**src/rtl/alpha_gain_ctrl_if.sv**
```systemverilog
// Bus between the HDR sample path and the gain-index tracker.
interface alpha_gain_ctrl_if #(
  parameter int DATA_W  = 9,
  parameter int LEVEL_W = 2,
  parameter int TO_W    = 8
);
  logic                      enable;
  logic                      sample_valid;
  logic signed [DATA_W-1:0]  hdr_current_value;
  logic        [DATA_W-1:0]  threshold_high;
  logic        [DATA_W-1:0]  threshold_low;
  logic        [TO_W-1:0]    timeout_cycles;
  logic        [LEVEL_W-1:0] alpha_level;
  logic                      alpha;
  logic                      level_change;
  logic                      sat;
  logic                      cfg_err;

  modport master (
    output enable, sample_valid, hdr_current_value,
           threshold_high, threshold_low, timeout_cycles,
    input  alpha_level, alpha, level_change, sat, cfg_err
  );

  modport slave (
    input  enable, sample_valid, hdr_current_value,
           threshold_high, threshold_low, timeout_cycles,
    output alpha_level, alpha, level_change, sat, cfg_err
  );
endinterface

```
**src/rtl/alpha_gain_ctrl.sv**
```systemverilog
// Multi-level HDR gain index tracker: immediate attack with hold-off,
// timed release after consecutive below-threshold samples.
module alpha_gain_ctrl #(
  parameter int DATA_W   = 9,
  parameter int LEVEL_W  = 2,
  parameter int TO_W     = 8,
  parameter int HOLD_CYC = 4
) (
  input logic               clk,
  input logic               reset,
  alpha_gain_ctrl_if.slave  bus
);

  localparam int HOLD_W = $clog2(HOLD_CYC + 1);
  localparam logic [LEVEL_W-1:0] MAXL = '1;

  typedef enum logic {TRACK, HOLD} state_t;

  state_t              state_q, state_d;
  logic [DATA_W-1:0]   mag_q;
  logic                vld_q;
  logic [LEVEL_W-1:0]  level_q, level_d;
  logic [TO_W-1:0]     rel_q, rel_d;
  logic [HOLD_W-1:0]   hold_q, hold_d;
  logic                alpha_q;
  logic                lc_q, lc_d;
  logic                sat_q, sat_d;
  logic                cfg_err_q;

  logic [DATA_W-1:0]   raw;
  logic [DATA_W-1:0]   mag_abs;
  logic [TO_W-1:0]     to_eff;
  logic [TO_W-1:0]     rel_inc;

  // Two's complement negate keeps the most negative value as 2^(DATA_W-1).
  assign raw     = bus.hdr_current_value;
  assign mag_abs = raw[DATA_W-1] ? (~raw + DATA_W'(1)) : raw;
  assign to_eff  = (bus.timeout_cycles == '0) ? TO_W'(1) : bus.timeout_cycles;
  assign rel_inc = (rel_q == '1) ? rel_q : rel_q + TO_W'(1);

  // Stage 1: capture sample magnitude and its qualifier.
  always_ff @(posedge clk or posedge reset) begin
    if (reset) begin
      mag_q <= '0;
      vld_q <= 1'b0;
    end else begin
      vld_q <= bus.sample_valid;
      if (bus.sample_valid) mag_q <= mag_abs;
    end
  end

  // Threshold sanity flag, one cycle behind the live thresholds.
  always_ff @(posedge clk or posedge reset) begin
    if (reset) cfg_err_q <= 1'b0;
    else       cfg_err_q <= (bus.threshold_low > bus.threshold_high);
  end

  // Stage 2 state, counters and registered outputs.
  always_ff @(posedge clk or posedge reset) begin
    if (reset) begin
      state_q <= TRACK;
      level_q <= '0;
      rel_q   <= '0;
      hold_q  <= '0;
      alpha_q <= 1'b0;
      lc_q    <= 1'b0;
      sat_q   <= 1'b0;
    end else begin
      state_q <= state_d;
      level_q <= level_d;
      rel_q   <= rel_d;
      hold_q  <= hold_d;
      alpha_q <= (level_d != '0);
      lc_q    <= lc_d;
      sat_q   <= sat_d;
    end
  end

  // Stage 2 decision: attack, saturation, release counting and hold-off.
  always_comb begin
    state_d = state_q;
    level_d = level_q;
    rel_d   = rel_q;
    hold_d  = hold_q;
    lc_d    = 1'b0;
    sat_d   = 1'b0;
    if (!bus.enable) begin
      state_d = TRACK;
      rel_d   = '0;
      hold_d  = '0;
    end else begin
      case (state_q)
        TRACK: begin
          if (cfg_err_q) begin
            rel_d = '0;
          end else if (vld_q) begin
            if (mag_q > bus.threshold_high) begin
              rel_d = '0;
              if (level_q != MAXL) begin
                level_d = level_q + LEVEL_W'(1);
                lc_d    = 1'b1;
                state_d = HOLD;
                hold_d  = HOLD_W'(HOLD_CYC);
              end else begin
                sat_d = 1'b1;
              end
            end else if (mag_q < bus.threshold_low) begin
              // >= rather than == so a lowered timeout fires on the next sample.
              if (rel_inc >= to_eff) begin
                rel_d = '0;
                if (level_q != '0) begin
                  level_d = level_q - LEVEL_W'(1);
                  lc_d    = 1'b1;
                end
              end else begin
                rel_d = rel_inc;
              end
            end else begin
              rel_d = '0;
            end
          end
        end
        HOLD: begin
          rel_d  = '0;
          hold_d = hold_q - HOLD_W'(1);
          if (hold_q <= HOLD_W'(1)) begin
            hold_d  = '0;
            state_d = TRACK;
          end
        end
        default: state_d = TRACK;
      endcase
    end
  end

  assign bus.alpha_level  = level_q;
  assign bus.alpha        = alpha_q;
  assign bus.level_change = lc_q;
  assign bus.sat          = sat_q;
  assign bus.cfg_err      = cfg_err_q;

endmodule

```
**src/flat_wrapper.sv**
```systemverilog
// flat-port wrapper written by rule: the top's interface ports become plain ports
module alpha_gain_ctrl_flat 
#(
  parameter int DATA_W   = 9,
  parameter int LEVEL_W  = 2,
  parameter int TO_W     = 8,
  parameter int HOLD_CYC = 4
)
  (clk, reset, bus_enable, bus_sample_valid, bus_hdr_current_value, bus_threshold_high, bus_threshold_low, bus_timeout_cycles, bus_alpha_level, bus_alpha, bus_level_change, bus_sat, bus_cfg_err);
  alpha_gain_ctrl_if #(.DATA_W(DATA_W), .LEVEL_W(LEVEL_W), .TO_W(TO_W)) bus_i ();
  input logic clk;
  input logic reset;
  input wire logic [$bits(bus_i.enable)-1:0] bus_enable;
  input wire logic [$bits(bus_i.sample_valid)-1:0] bus_sample_valid;
  input wire logic [$bits(bus_i.hdr_current_value)-1:0] bus_hdr_current_value;
  input wire logic [$bits(bus_i.threshold_high)-1:0] bus_threshold_high;
  input wire logic [$bits(bus_i.threshold_low)-1:0] bus_threshold_low;
  input wire logic [$bits(bus_i.timeout_cycles)-1:0] bus_timeout_cycles;
  output wire logic [$bits(bus_i.alpha_level)-1:0] bus_alpha_level;
  output wire logic [$bits(bus_i.alpha)-1:0] bus_alpha;
  output wire logic [$bits(bus_i.level_change)-1:0] bus_level_change;
  output wire logic [$bits(bus_i.sat)-1:0] bus_sat;
  output wire logic [$bits(bus_i.cfg_err)-1:0] bus_cfg_err;
  assign bus_i.enable = bus_enable;
  assign bus_i.sample_valid = bus_sample_valid;
  assign bus_i.hdr_current_value = bus_hdr_current_value;
  assign bus_i.threshold_high = bus_threshold_high;
  assign bus_i.threshold_low = bus_threshold_low;
  assign bus_i.timeout_cycles = bus_timeout_cycles;
  assign bus_alpha_level = bus_i.alpha_level;
  assign bus_alpha = bus_i.alpha;
  assign bus_level_change = bus_i.level_change;
  assign bus_sat = bus_i.sat;
  assign bus_cfg_err = bus_i.cfg_err;
  alpha_gain_ctrl #(.DATA_W(DATA_W), .LEVEL_W(LEVEL_W), .TO_W(TO_W), .HOLD_CYC(HOLD_CYC)) u_core (.clk(clk), .reset(reset), .bus(bus_i));
endmodule
```
**config.mk**
```make
export PLATFORM = ihp-sg13g2
export DESIGN_NAME = alpha_gain_ctrl_flat
export DESIGN_NICKNAME = d
export VERILOG_FILES = /design/src/rtl/alpha_gain_ctrl_if.sv /design/src/rtl/alpha_gain_ctrl.sv /design/src/flat_wrapper.sv
export SDC_FILE = /design/constraint.sdc
export NUM_CORES = 1
export LEC_CHECK = 0
export BUFFER_PORTS_ARGS = -buffer_cell sg13g2_buf_4
export CORE_UTILIZATION = 52
export DETAILED_ROUTE_END_ITERATION = 6
export PLACE_DENSITY = 0.88
export SYNTH_ARGS = -nofsm -noshare
export SYNTH_HDL_FRONTEND = slang
export SYNTH_SLANG_ARGS = --single-unit
```
**constraint.sdc**
```tcl
create_clock -name clk -period 1.78 [get_ports clk]
set_input_delay 0.356 -clock clk [delete_from_list [all_inputs] [get_ports clk]]
set_output_delay 0.356 -clock clk [all_outputs]
set_load 0.01 [all_outputs]
```
==> flow_metrics.env, run 1 <==
export IMPL_wl_metal2_um=4840
export IMPL_finalSetupViolations=2
export IMPL_crit_type="flip-flop to flip-flop"
export IMPL_h_tree_depth=2
export IMPL_skew_ps=5.79
export IMPL_period_needed_ps=1810
export IMPL_track_usage_pct=7.78
export IMPL_dp_hpwl_um=6890
export IMPL_hold_viol_final=0
export IMPL_layout_commonest_cell="buf_4"
export IMPL_hp_class="primary input to flip-flop"
export IMPL_vias=2564
export IMPL_worstPathMaxFanout=5
export IMPL_synthCells=328
export IMPL_synth_comb_area_leader="simple AND/OR/NAND/NOR gates"
export IMPL_die_x_um=125
export IMPL_mostFrequentLayoutCells="buf_4, buf_1, o21ai_1"
export IMPL_start_kind="flip-flop"
export IMPL_synth_area_um2=4250
export IMPL_worstPathArrival_ps=1870
export IMPL_cts_tree="built"
export IMPL_cts_sinks=28
export IMPL_io_buffers=44
export IMPL_fin_cells=407
export IMPL_worst_setup_path_end_kind="flip-flop"
export IMPL_nets=448
export IMPL_status="finished, violations left"
export IMPL_dieArea_um2=15700
export IMPL_die_height_um=125
export IMPL_post_route_period_util_pct=102
export IMPL_holdWs_ps=262
export IMPL_yosys_warnings=1
export IMPL_synth_compound_area_share_pct=20.6
export IMPL_start_util_pct=54.4
export IMPL_synth_area_per_cell_um2=12.9
export IMPL_grt_max_degree=9
export IMPL_path_buf_inv=4
export IMPL_clockBufferDepth=2
export IMPL_clkTransAtPathRegs_ps=50
export IMPL_clk_latency_ps=190
export IMPL_tap_cells=0
export IMPL_power_density_nw_per_um2=295
export IMPL_worstPathRequired_ps=1840
export IMPL_ant_nets=0
export IMPL_crit_chain="buf_1 -> buf_8 -> xor2_1 -> a22oi_1 -> nor4_2 -> a221oi_1 -> and3_2 -> nor4_2 -> buf_2 -> buf_1 -> nand2_2 -> o21ai_1"
export IMPL_clockRootBuffer="buf_4"
export IMPL_dp_cells=395
export IMPL_final_setup_worst_slack_ps=-32.3
export IMPL_synth_seq_area_share_pct=32.3
export IMPL_dr_wl_metal4_um=405
export IMPL_drive_gt1_share_pct=17.7
export IMPL_grt_pass1_vias=2444
export IMPL_setup_tns_ps=-37.7
export IMPL_drt_wirelength_per_cell_um=21.5
export IMPL_synth_xor_area_share_pct=2.73
export IMPL_wl_metal3_um=3520
export IMPL_cp_slowest_cell="dfrbpq_1"
export IMPL_relSlewSlack_pct=90.9
export IMPL_vdd_drop_max_mv=4.67
export IMPL_coreArea_um2=7800
export IMPL_io_pins=45
export IMPL_avgViaCountPerCell=6.30
export IMPL_antenna_found_initial=0
export IMPL_areaGrowthSynthToFinish_pct=22.0
export IMPL_cp_top_family="simple AND/OR/NAND/NOR gates"
export IMPL_multiInputGateArea_um2=2590
export IMPL_drv_fanout=0
export IMPL_rows=23
export IMPL_synthMuxAreaShare_pct=0.854
export IMPL_antenna_cells=0
export IMPL_drv_cap=0
export IMPL_post_route_util_pct=66.4
export IMPL_synth_nets=367
export IMPL_drt_iter0_drc=238
export IMPL_drc=0
export IMPL_violations="negative setup slack"
export IMPL_grt_setup_unrepaired="true"
export IMPL_tightest_slew_ps=228
export IMPL_p_leak_nw=192
export IMPL_register_area_um2=1370
export IMPL_yosys_area_share_simple_pct=36.2
export IMPL_gp_congestion=0.510
export IMPL_numCtsBuffers=5
export IMPL_n_fill_cell=430
export IMPL_firstDrtPassIters=5
export IMPL_wl_um=8760
export IMPL_slowest_delay_ps=190
export IMPL_ys_seq_elements=28
export IMPL_overflow=0
export IMPL_grt_pass1_wl_um=14500
export IMPL_netlist_cell_type_count=32
export IMPL_hold_buffers=0
export IMPL_fmax_mhz=552
export IMPL_drv_slew=0
synthesized netlist by cell type:
| master | n | share of area (%) |
|---|---|---|
| and2_1 | 7 | 1.5 |
| and3_1 | 4 | 1.2 |
| nand2_1 | 23 | 3.9 |
| xor2_1 | 4 | 1.4 |
| nand3b_1 | 5 | 1.5 |
| nor2_2 | 1 | 0.26 |
| and3_2 | 1 | 0.30 |
| xnor2_1 | 4 | 1.4 |
| buf_8 | 5 | 2.8 |
| inv_1 | 28 | 3.6 |
| or4_1 | 2 | 0.68 |
| dfrbpq_1 | 28 | 32 |
| a21o_1 | 10 | 3.0 |
| mux2_1 | 2 | 0.85 |
| nor4_1 | 1 | 0.26 |
| buf_2 | 2 | 0.43 |
| nor3_1 | 20 | 4.3 |
| nor2_1 | 22 | 3.8 |
| nor2b_1 | 27 | 5.8 |
| nand2_2 | 2 | 0.51 |
| or3_1 | 1 | 0.30 |
| nand2b_1 | 16 | 3.4 |
| and4_1 | 1 | 0.34 |
| buf_1 | 3 | 0.51 |
| a221oi_1 | 9 | 3.1 |
| nand4_1 | 8 | 2.1 |
| a21oi_1 | 25 | 5.3 |
| nand3_1 | 20 | 4.3 |
| nor4_2 | 2 | 1.0 |
| o21ai_1 | 30 | 6.4 |
| or2_1 | 4 | 0.85 |
| a22oi_1 | 11 | 2.8 |
metal layers:
metal   track usage [%]  vias up  share of wire [%]
Metal5                0        -                  0
Metal4                0        0                4.6
Metal3             10.7       95                 40
Metal2             21.9     1134                 55
Metal1                -     1335                  -
kinds of logic (layout without fill, tap and decap cells):
kind of cell / Yosys count / after routing
simple gates: 167 / 167
compound gates: 85 / 85
buf+inv: 38 / 117
flops: 28 / 28
xor+xnor: 8 / 8
mux: 2 / 2
state kept, by name (all words and copies together), names as in the netlist, 2 cells and up:
register                flops
u_core.mag_q                9
u_core.rel_q                8
u_core.hold_q               3
u_core.bus.alpha_level      2
where the power goes:
part           switching (mW)  internal [mW]
Sequential             0.0416          0.900
Combinational           0.179          0.179
Clock                   0.127          0.104
Total                   0.348           1.18
layout make-up:
type | count | area share (%)
Sequential cell | 28 | 26.5
Clock buffer | 5 | 1.40
Inverter | 28 | 2.94
Multi-Input combinational cell | 262 | 50.0
Timing Repair Buffer | 84 | 19.2
final timing paths:
| check | from | to | slack, ps | depth (start not counted) |
|---|---|---|---|---|
| min in group asynchronous | reset | u_core.hold_q[0] | 500 | 2 |
| max in group asynchronous | reset | u_core.mag_q[0] | 840 | 4 |
| hold / removal | bus_sample_valid | u_core.vld_q | 260 | 1 |
| hold reg to reg | u_core.mag_q[0] | u_core.mag_q[0] | 330 | 1 |
| setup reg to reg | u_core.rel_q[2] | u_core.rel_q[0] | -30 | 12 |
| setup / recovery | u_core.rel_q[2] | u_core.rel_q[0] | -30 | 12 |
per-stage QoR:
stage / instance area, um2 / setup WS, ps / power, mW
3_3_place_gp: 5000 / -77.4 / 1.29
2_1_floorplan: 4250 / 8.85 / 1.14
6_report: 5180 / -32.3 / 1.53
5_1_grt: 5180 / -130 / 1.60
3_5_place_dp: 5000 / -186 / 1.30
4_1_cts: 5080 / 10.4 / 1.53
what timing repair did:
action,4_1_cts,5_1_grt
setup buffers,0,7
endpoints found under the setup margin,9,12
endpoints found under the hold margin,0,0
resized for setup,4,11
pin swaps,1,14
worst reg2reg max path, stage by stage, from the launching register on:
cell and delay [ps]:
dfrbpq_1 190, buf_1 140, buf_8 110, xor2_1 110, a22oi_1 90, nor4_2 180
a221oi_1 130, and3_2 150, nor4_2 190, buf_2 150, buf_1 80, nand2_2 60
o21ai_1 100
Power figures use the tool's default switching activity.
==> run 2, diff against run 1 <==
--- a/config.mk
+++ b/config.mk
@@ -9,6 +9,8 @@
 export CORE_UTILIZATION = 52
 export DETAILED_ROUTE_END_ITERATION = 6
 export PLACE_DENSITY = 0.88
+export RECOVER_POWER = 25
+export SLEW_MARGIN = 10
 export SYNTH_ARGS = -nofsm -noshare
 export SYNTH_HDL_FRONTEND = slang
 export SYNTH_SLANG_ARGS = --single-unit
==> flow_metrics.env, run 2 (synthesis gave the netlist of run 1 again) <==
export IMPL_status="finished, violations left"
export IMPL_violations="negative setup slack"
export IMPL_top_register="u_core.mag_q"
export IMPL_wl_um=8750
export IMPL_clk_latency_ps=190
export IMPL_worst_setup_path_end_kind="flip-flop"
export IMPL_dp_hpwl_um=6890
export IMPL_mostFrequentLayoutCells="buf_4, buf_1, o21ai_1"
export IMPL_post_route_period_util_pct=102
export IMPL_hold_viol_final=0
export IMPL_holdWs_ps=295
export IMPL_skew_ps=4.97
export IMPL_power_frac_seq_pct=61.5
export IMPL_overflow=0
export IMPL_grt_pass1_vias=2444
export IMPL_nets=448
export IMPL_p_int_mw=1.18
export IMPL_fin_area_um2=5170
export IMPL_relSlewSlack_pct=90.9
export IMPL_start_kind="flip-flop"
export IMPL_drc=0
export IMPL_crit_type="flip-flop to flip-flop"
export IMPL_swShare_pct=22.8
export IMPL_firstDrtPassIters=4
export IMPL_drive_gt1_share_pct=17.0
export IMPL_coreArea_um2=7800
export IMPL_drv_fanout=0
export IMPL_clockBufferDepth=2
export IMPL_io_buffers=44
export IMPL_cts_tree="built"
export IMPL_period_needed_ps=1810
export IMPL_cts_sinks=28
export IMPL_cp_slowest_cell="dfrbpq_1"
export IMPL_p_sw_uw=349
export IMPL_die_height_um=125
export IMPL_gp_congestion=0.510
export IMPL_power_density_nw_per_um2=296
export IMPL_crit_chain="buf_1 -> buf_8 -> xor2_1 -> a22oi_1 -> nor4_2 -> a221oi_1 -> and3_2 -> nor4_2 -> buf_2 -> buf_1 -> nand2_2 -> o21ai_1"
export IMPL_die_x_um=125
export IMPL_drt_wirelength_per_cell_um=21.5
export IMPL_grt_setup_unrepaired="true"
export IMPL_finalPower_mw=1.53
export IMPL_h_tree_depth=2
export IMPL_worstPathRequired_ps=1840
export IMPL_top_regs="u_core.mag_q (9), u_core.rel_q (8), u_core.hold_q (3)"
export IMPL_fmax_mhz=552
export IMPL_areaGrowthSynthToFinish_pct=21.8
export IMPL_tap_cells=0
export IMPL_finalSetupViolations=2
export IMPL_tightest_slew_ps=227
export IMPL_layout_commonest_cell="buf_4"
export IMPL_hold_buffers=0
export IMPL_dieArea_um2=15700
export IMPL_rows=23
export IMPL_p_leak_nw=192
export IMPL_fin_cells=407
export IMPL_clockRootBuffer="buf_4"
export IMPL_antenna_cells=0
export IMPL_drt_iter0_drc=236
export IMPL_antenna_found_initial=0
export IMPL_hp_class="primary input to flip-flop"
export IMPL_largest_reg_flops=9
export IMPL_io_pins=45
export IMPL_numCtsBuffers=5
export IMPL_clockPowerShare_pct=15.2
export IMPL_final_setup_worst_slack_ps=-31.9
export IMPL_start_util_pct=54.4
export IMPL_drv_slew=0
export IMPL_track_usage_pct=7.78
export IMPL_vdd_drop_max_mv=4.66
export IMPL_clkTransAtPathRegs_ps=50
export IMPL_p_comb_share_pct=23.3
export IMPL_ant_nets=0
export IMPL_drv_cap=0
export IMPL_dpl_cell_area_um2=5000
export IMPL_grt_pass1_wl_um=14500
export IMPL_worstPathArrival_ps=1870
export IMPL_worstPathMaxFanout=5
export IMPL_dp_cells=395
export IMPL_vias=2551
export IMPL_slowest_delay_ps=190
export IMPL_grt_max_degree=9
export IMPL_avgViaCountPerCell=6.27
export IMPL_place_ws_ps=-186
run 2: per-layer routing:
| metal | routed length [um] | vias to the layer above | part of all wire [%] | GRT usage, % |
|---|---|---|---|---|
| Metal3 | 3500 | 92 | 40 | 10.7 |
| Metal5 | 0 | - | 0 | 0 |
| Metal1 | - | 1334 | - | - |
| Metal2 | 4830 | 1125 | 55 | 21.9 |
| Metal4 | 419 | 0 | 4.8 | 0 |
run 2: power groups by stage:
stage	registers [mW]	clock network, mW	logic (mW)
finish	0.941	0.232	0.357
floorplan	0.945	0	0.200
global route	0.946	0.263	0.393
detailed placement	0.951	0	0.349
CTS	0.940	0.240	0.352
global placement	0.950	0	0.337
run 2: final timing paths:
kind,from,cells after the start,slack [ps],to
min reg2reg,u_core.mag_q[0],1,330,u_core.mag_q[0]
max in group asynchronous,reset,4,630,u_core.mag_q[0]
max reg2reg,u_core.rel_q[2],12,-30,u_core.rel_q[0]
min in group asynchronous,reset,2,630,u_core.hold_q[0]
max,u_core.rel_q[2],12,-30,u_core.rel_q[0]
min,bus_sample_valid,1,290,u_core.vld_q
run 2: worst max-delay path, delay by kind of cell, from the launching register on:
| family | cells | cell delay [ps] |
|---|---|---|
| simple gates | 4 | 570 |
| buf+inv | 4 | 480 |
| compound gates | 3 | 320 |
| flops | 1 | 190 |
| xor+xnor | 1 | 110 |
run 2: final cells by class:
type	instances	area, um2
clock buffer	5	72.6
timing repair buffer	84	985
inverter	28	152
multi-input combinational	262	2590
sequential	28	1370
fill	431	2630
run 2: metrics by stage:
stage / TNS [ps] / util [%]
floorplan: 0 / -
global placement: -493 / 64.1
detailed placement: -1230 / 64.1
CTS: 0 / 65.1
global route: -1020 / 66.3
finish: -36.8 / 66.3
run 2: repair_timing:
item,4_1_cts,5_1_grt
pin swaps,1,14
endpoints found under the hold margin,0,0
setup buffers,0,7
resized for setup,4,11
endpoints found under the setup margin,9,12
==> run 3, diff against run 2 <==
--- a/config.mk
+++ b/config.mk
@@ -5,10 +5,11 @@
 export SDC_FILE = /design/constraint.sdc
 export NUM_CORES = 1
 export LEC_CHECK = 0
+export ABC_AREA = 1
 export BUFFER_PORTS_ARGS = -buffer_cell sg13g2_buf_4
-export CORE_UTILIZATION = 52
+export CORE_UTILIZATION = 50
 export DETAILED_ROUTE_END_ITERATION = 6
-export PLACE_DENSITY = 0.88
+export PLACE_DENSITY = 0.87
 export RECOVER_POWER = 25
 export SLEW_MARGIN = 10
 export SYNTH_ARGS = -nofsm -noshare
==> flow_metrics.env, run 3 <==
export IMPL_post_route_util_pct=65.2
export IMPL_yosysTopAreaCell="dfrbpq_1"
export IMPL_status="finished clean"
export IMPL_rows=21
export IMPL_vdd_drop_max_mv=3.68
export IMPL_ant_nets=0
export IMPL_dpl_cell_area_um2=4170
export IMPL_synth_ff_type="dfrbpq_1"
export IMPL_swShare_pct=20.1
export IMPL_synthCells=278
export IMPL_cts_tree="built"
export IMPL_track_usage_pct=6.45
export IMPL_fmax_mhz=616
export IMPL_finalSetupViolations=0
export IMPL_worstPathRequired_ps=1840
export IMPL_clockPowerShare_pct=15.6
export IMPL_final_setup_worst_slack_ps=156
export IMPL_ys_seq_elements=28
export IMPL_clockBufferDepth=2
export IMPL_antenna_found_initial=0
export IMPL_worst_setup_path_end_kind="flip-flop"
export IMPL_cp_slowest_cell="dfrbpq_2"
export IMPL_die_height_um=118
export IMPL_min_from="bus_sample_valid"
export IMPL_synth_most_common_cell="inv_1"
export IMPL_synth_nets=317
export IMPL_drv_cap=0
export IMPL_worstPathMaxFanout=8
export IMPL_tightest_slew_ps=208
export IMPL_cp_top_family="simple AND/OR/NAND/NOR gates"
export IMPL_power_density_nw_per_um2=332
export IMPL_p_leak_nw=166
export IMPL_dieArea_um2=13900
export IMPL_antenna_cells=0
export IMPL_netlist_cell_type_count=21
export IMPL_gp_congestion=0.490
export IMPL_skew_ps=3.30
export IMPL_dp_hpwl_um=5350
export IMPL_p_sw_uw=285
export IMPL_p_int_mw=1.13
export IMPL_wl_um=6290
export IMPL_post_route_period_util_pct=91.3
export IMPL_avgViaCountPerCell=5.44
export IMPL_grt_pass1_vias=1885
export IMPL_r2r_start="u_core.rel_q[1]"
export IMPL_areaGrowthSynthToFinish_pct=24.0
export IMPL_crit_chain="nand3_1 -> nor3_2 -> buf_1 -> buf_1 -> o21ai_1 -> nor2_1 -> nor2_2 -> nand2_1 -> nand2_1 -> nand2_2 -> a21oi_1 -> nor2_2 -> nand3_1 -> o21ai_1"
export IMPL_synth_common_cells="inv_1, nand2_1, nor2_1, o21ai_1, dfrbpq_1"
export IMPL_drc=0
export IMPL_synth_seq_area_share_pct=39.8
export IMPL_die_x_um=118
export IMPL_fin_area_um2=4270
export IMPL_drv_slew=0
export IMPL_overflow=0
export IMPL_drive_gt1_share_pct=17.5
export IMPL_worstPathArrival_ps=1690
export IMPL_min_path_cells=1
export IMPL_coreArea_um2=6550
export IMPL_hp_class="primary input to flip-flop"
export IMPL_worstRegToRegCells=14
export IMPL_holdWs_ps=299
export IMPL_nets=383
export IMPL_tap_cells=0
export IMPL_grt_pass1_wl_um=10400
export IMPL_dp_cells=333
export IMPL_yosysTopAreaCellShare_pct=39.8
export IMPL_reg2reg_to="u_core.rel_q[0]"
export IMPL_grt_max_degree=9
export IMPL_h_tree_depth=2
export IMPL_hold_end="u_core.vld_q"
export IMPL_numCtsBuffers=5
export IMPL_drv_fanout=0
export IMPL_place_ws_ps=-35.2
export IMPL_yosys_warnings=1
export IMPL_cts_sinks=28
export IMPL_hold_buffers=0
export IMPL_io_buffers=44
export IMPL_synth_area_per_cell_um2=12.4
export IMPL_mostFrequentLayoutCells="inv_1, buf_4, nand2_1"
export IMPL_period_needed_ps=1620
export IMPL_vias=1861
export IMPL_largest_reg_flops=9
export IMPL_slowest_delay_ps=210
export IMPL_power_frac_seq_pct=65.9
export IMPL_firstDrtPassIters=4
export IMPL_drt_iter0_drc=70
export IMPL_layout_commonest_cell="inv_1"
export IMPL_hold_viol_final=0
export IMPL_fin_cells=342
export IMPL_p_comb_share_pct=18.5
export IMPL_io_pins=45
export IMPL_clkTransAtPathRegs_ps=50
export IMPL_drt_wirelength_per_cell_um=18.4
export IMPL_start_util_pct=52.6
export IMPL_synthTopCellsByArea="dfrbpq_1, inv_1, o21ai_1"
export IMPL_start_kind="flip-flop"
export IMPL_clockRootBuffer="buf_4"
export IMPL_relSlewSlack_pct=91.7
export IMPL_top_register="u_core.mag_q"
export IMPL_path_buf_inv=2
export IMPL_clk_latency_ps=190
export IMPL_ff2ff_setup_slack_ps=160
export IMPL_crit_type="flip-flop to flip-flop"
export IMPL_synth_area_um2=3450
export IMPL_top_regs="u_core.mag_q (9), u_core.rel_q (8), u_core.hold_q (3)"
[run 3: stage by stage]
step | setup TNS (ps) | power [mW]
after floorplan | 0 | 1.08
after global placement | 0 | 1.20
after detailed placement | -101 | 1.21
after CTS | 0 | 1.43
after global routing | -78.8 | 1.48
final | 0 | 1.42
[run 3: how the worst max path moves through the flow]
stage | startpoint | end | cells past startpoint
after detailed placement | bus_threshold_low[2] | u_core.rel_q[0] | 12
after global routing | u_core.rel_q[1] | u_core.bus.alpha | 18
final | u_core.rel_q[1] | u_core.rel_q[0] | 14
after global placement | bus_threshold_low[2] | u_core.rel_q[7] | 12
after CTS | u_core.rel_q[0] | u_core.rel_q[0] | 10
after floorplan | u_core.rel_q[0] | u_core.bus.alpha | 17
[run 3: power by group through the flow]
stage	sequential (mW)	clock [mW]	combinational [mW]
finish	0.935	0.221	0.262
global route	0.941	0.247	0.293
CTS	0.935	0.228	0.264
detailed placement	0.945	0	0.263
global placement	0.944	0	0.254
floorplan	0.941	0	0.141
[run 3: metal layers]
metal | global-route usage (%) | vias up | wire length [um]
Metal3 | 9.67 | 21 | 2570
Metal4 | 0 | 0 | 113
Metal2 | 17.1 | 774 | 3600
Metal5 | 0 | - | 0
Metal1 | - | 1066 | -
[run 3: area by class of cell]
cell class	instances	area [um2]
Fill cell	355	2280
Sequential cell	28	1380
Clock buffer	5	72.6
Inverter	58	316
Multi-Input combinational cell	189	1740
Timing Repair Buffer	62	766
[run 3: cells by family (layout without fill, tap and decap cells)]
kind of cell	Yosys count	after routing	synth area share, %
buf+inv	61	125	9.80
simple gates	107	107	25.8
flops	28	28	39.8
xor+xnor	10	10	4.21
compound gates	72	72	20.4
[run 3: timing repair]
action / 4_1_cts / 5_1_grt
resized for setup: 0 / 5
endpoints found under the hold margin: 0 / 0
endpoints found under the setup margin: 0 / 12
setup buffers: 0 / 4
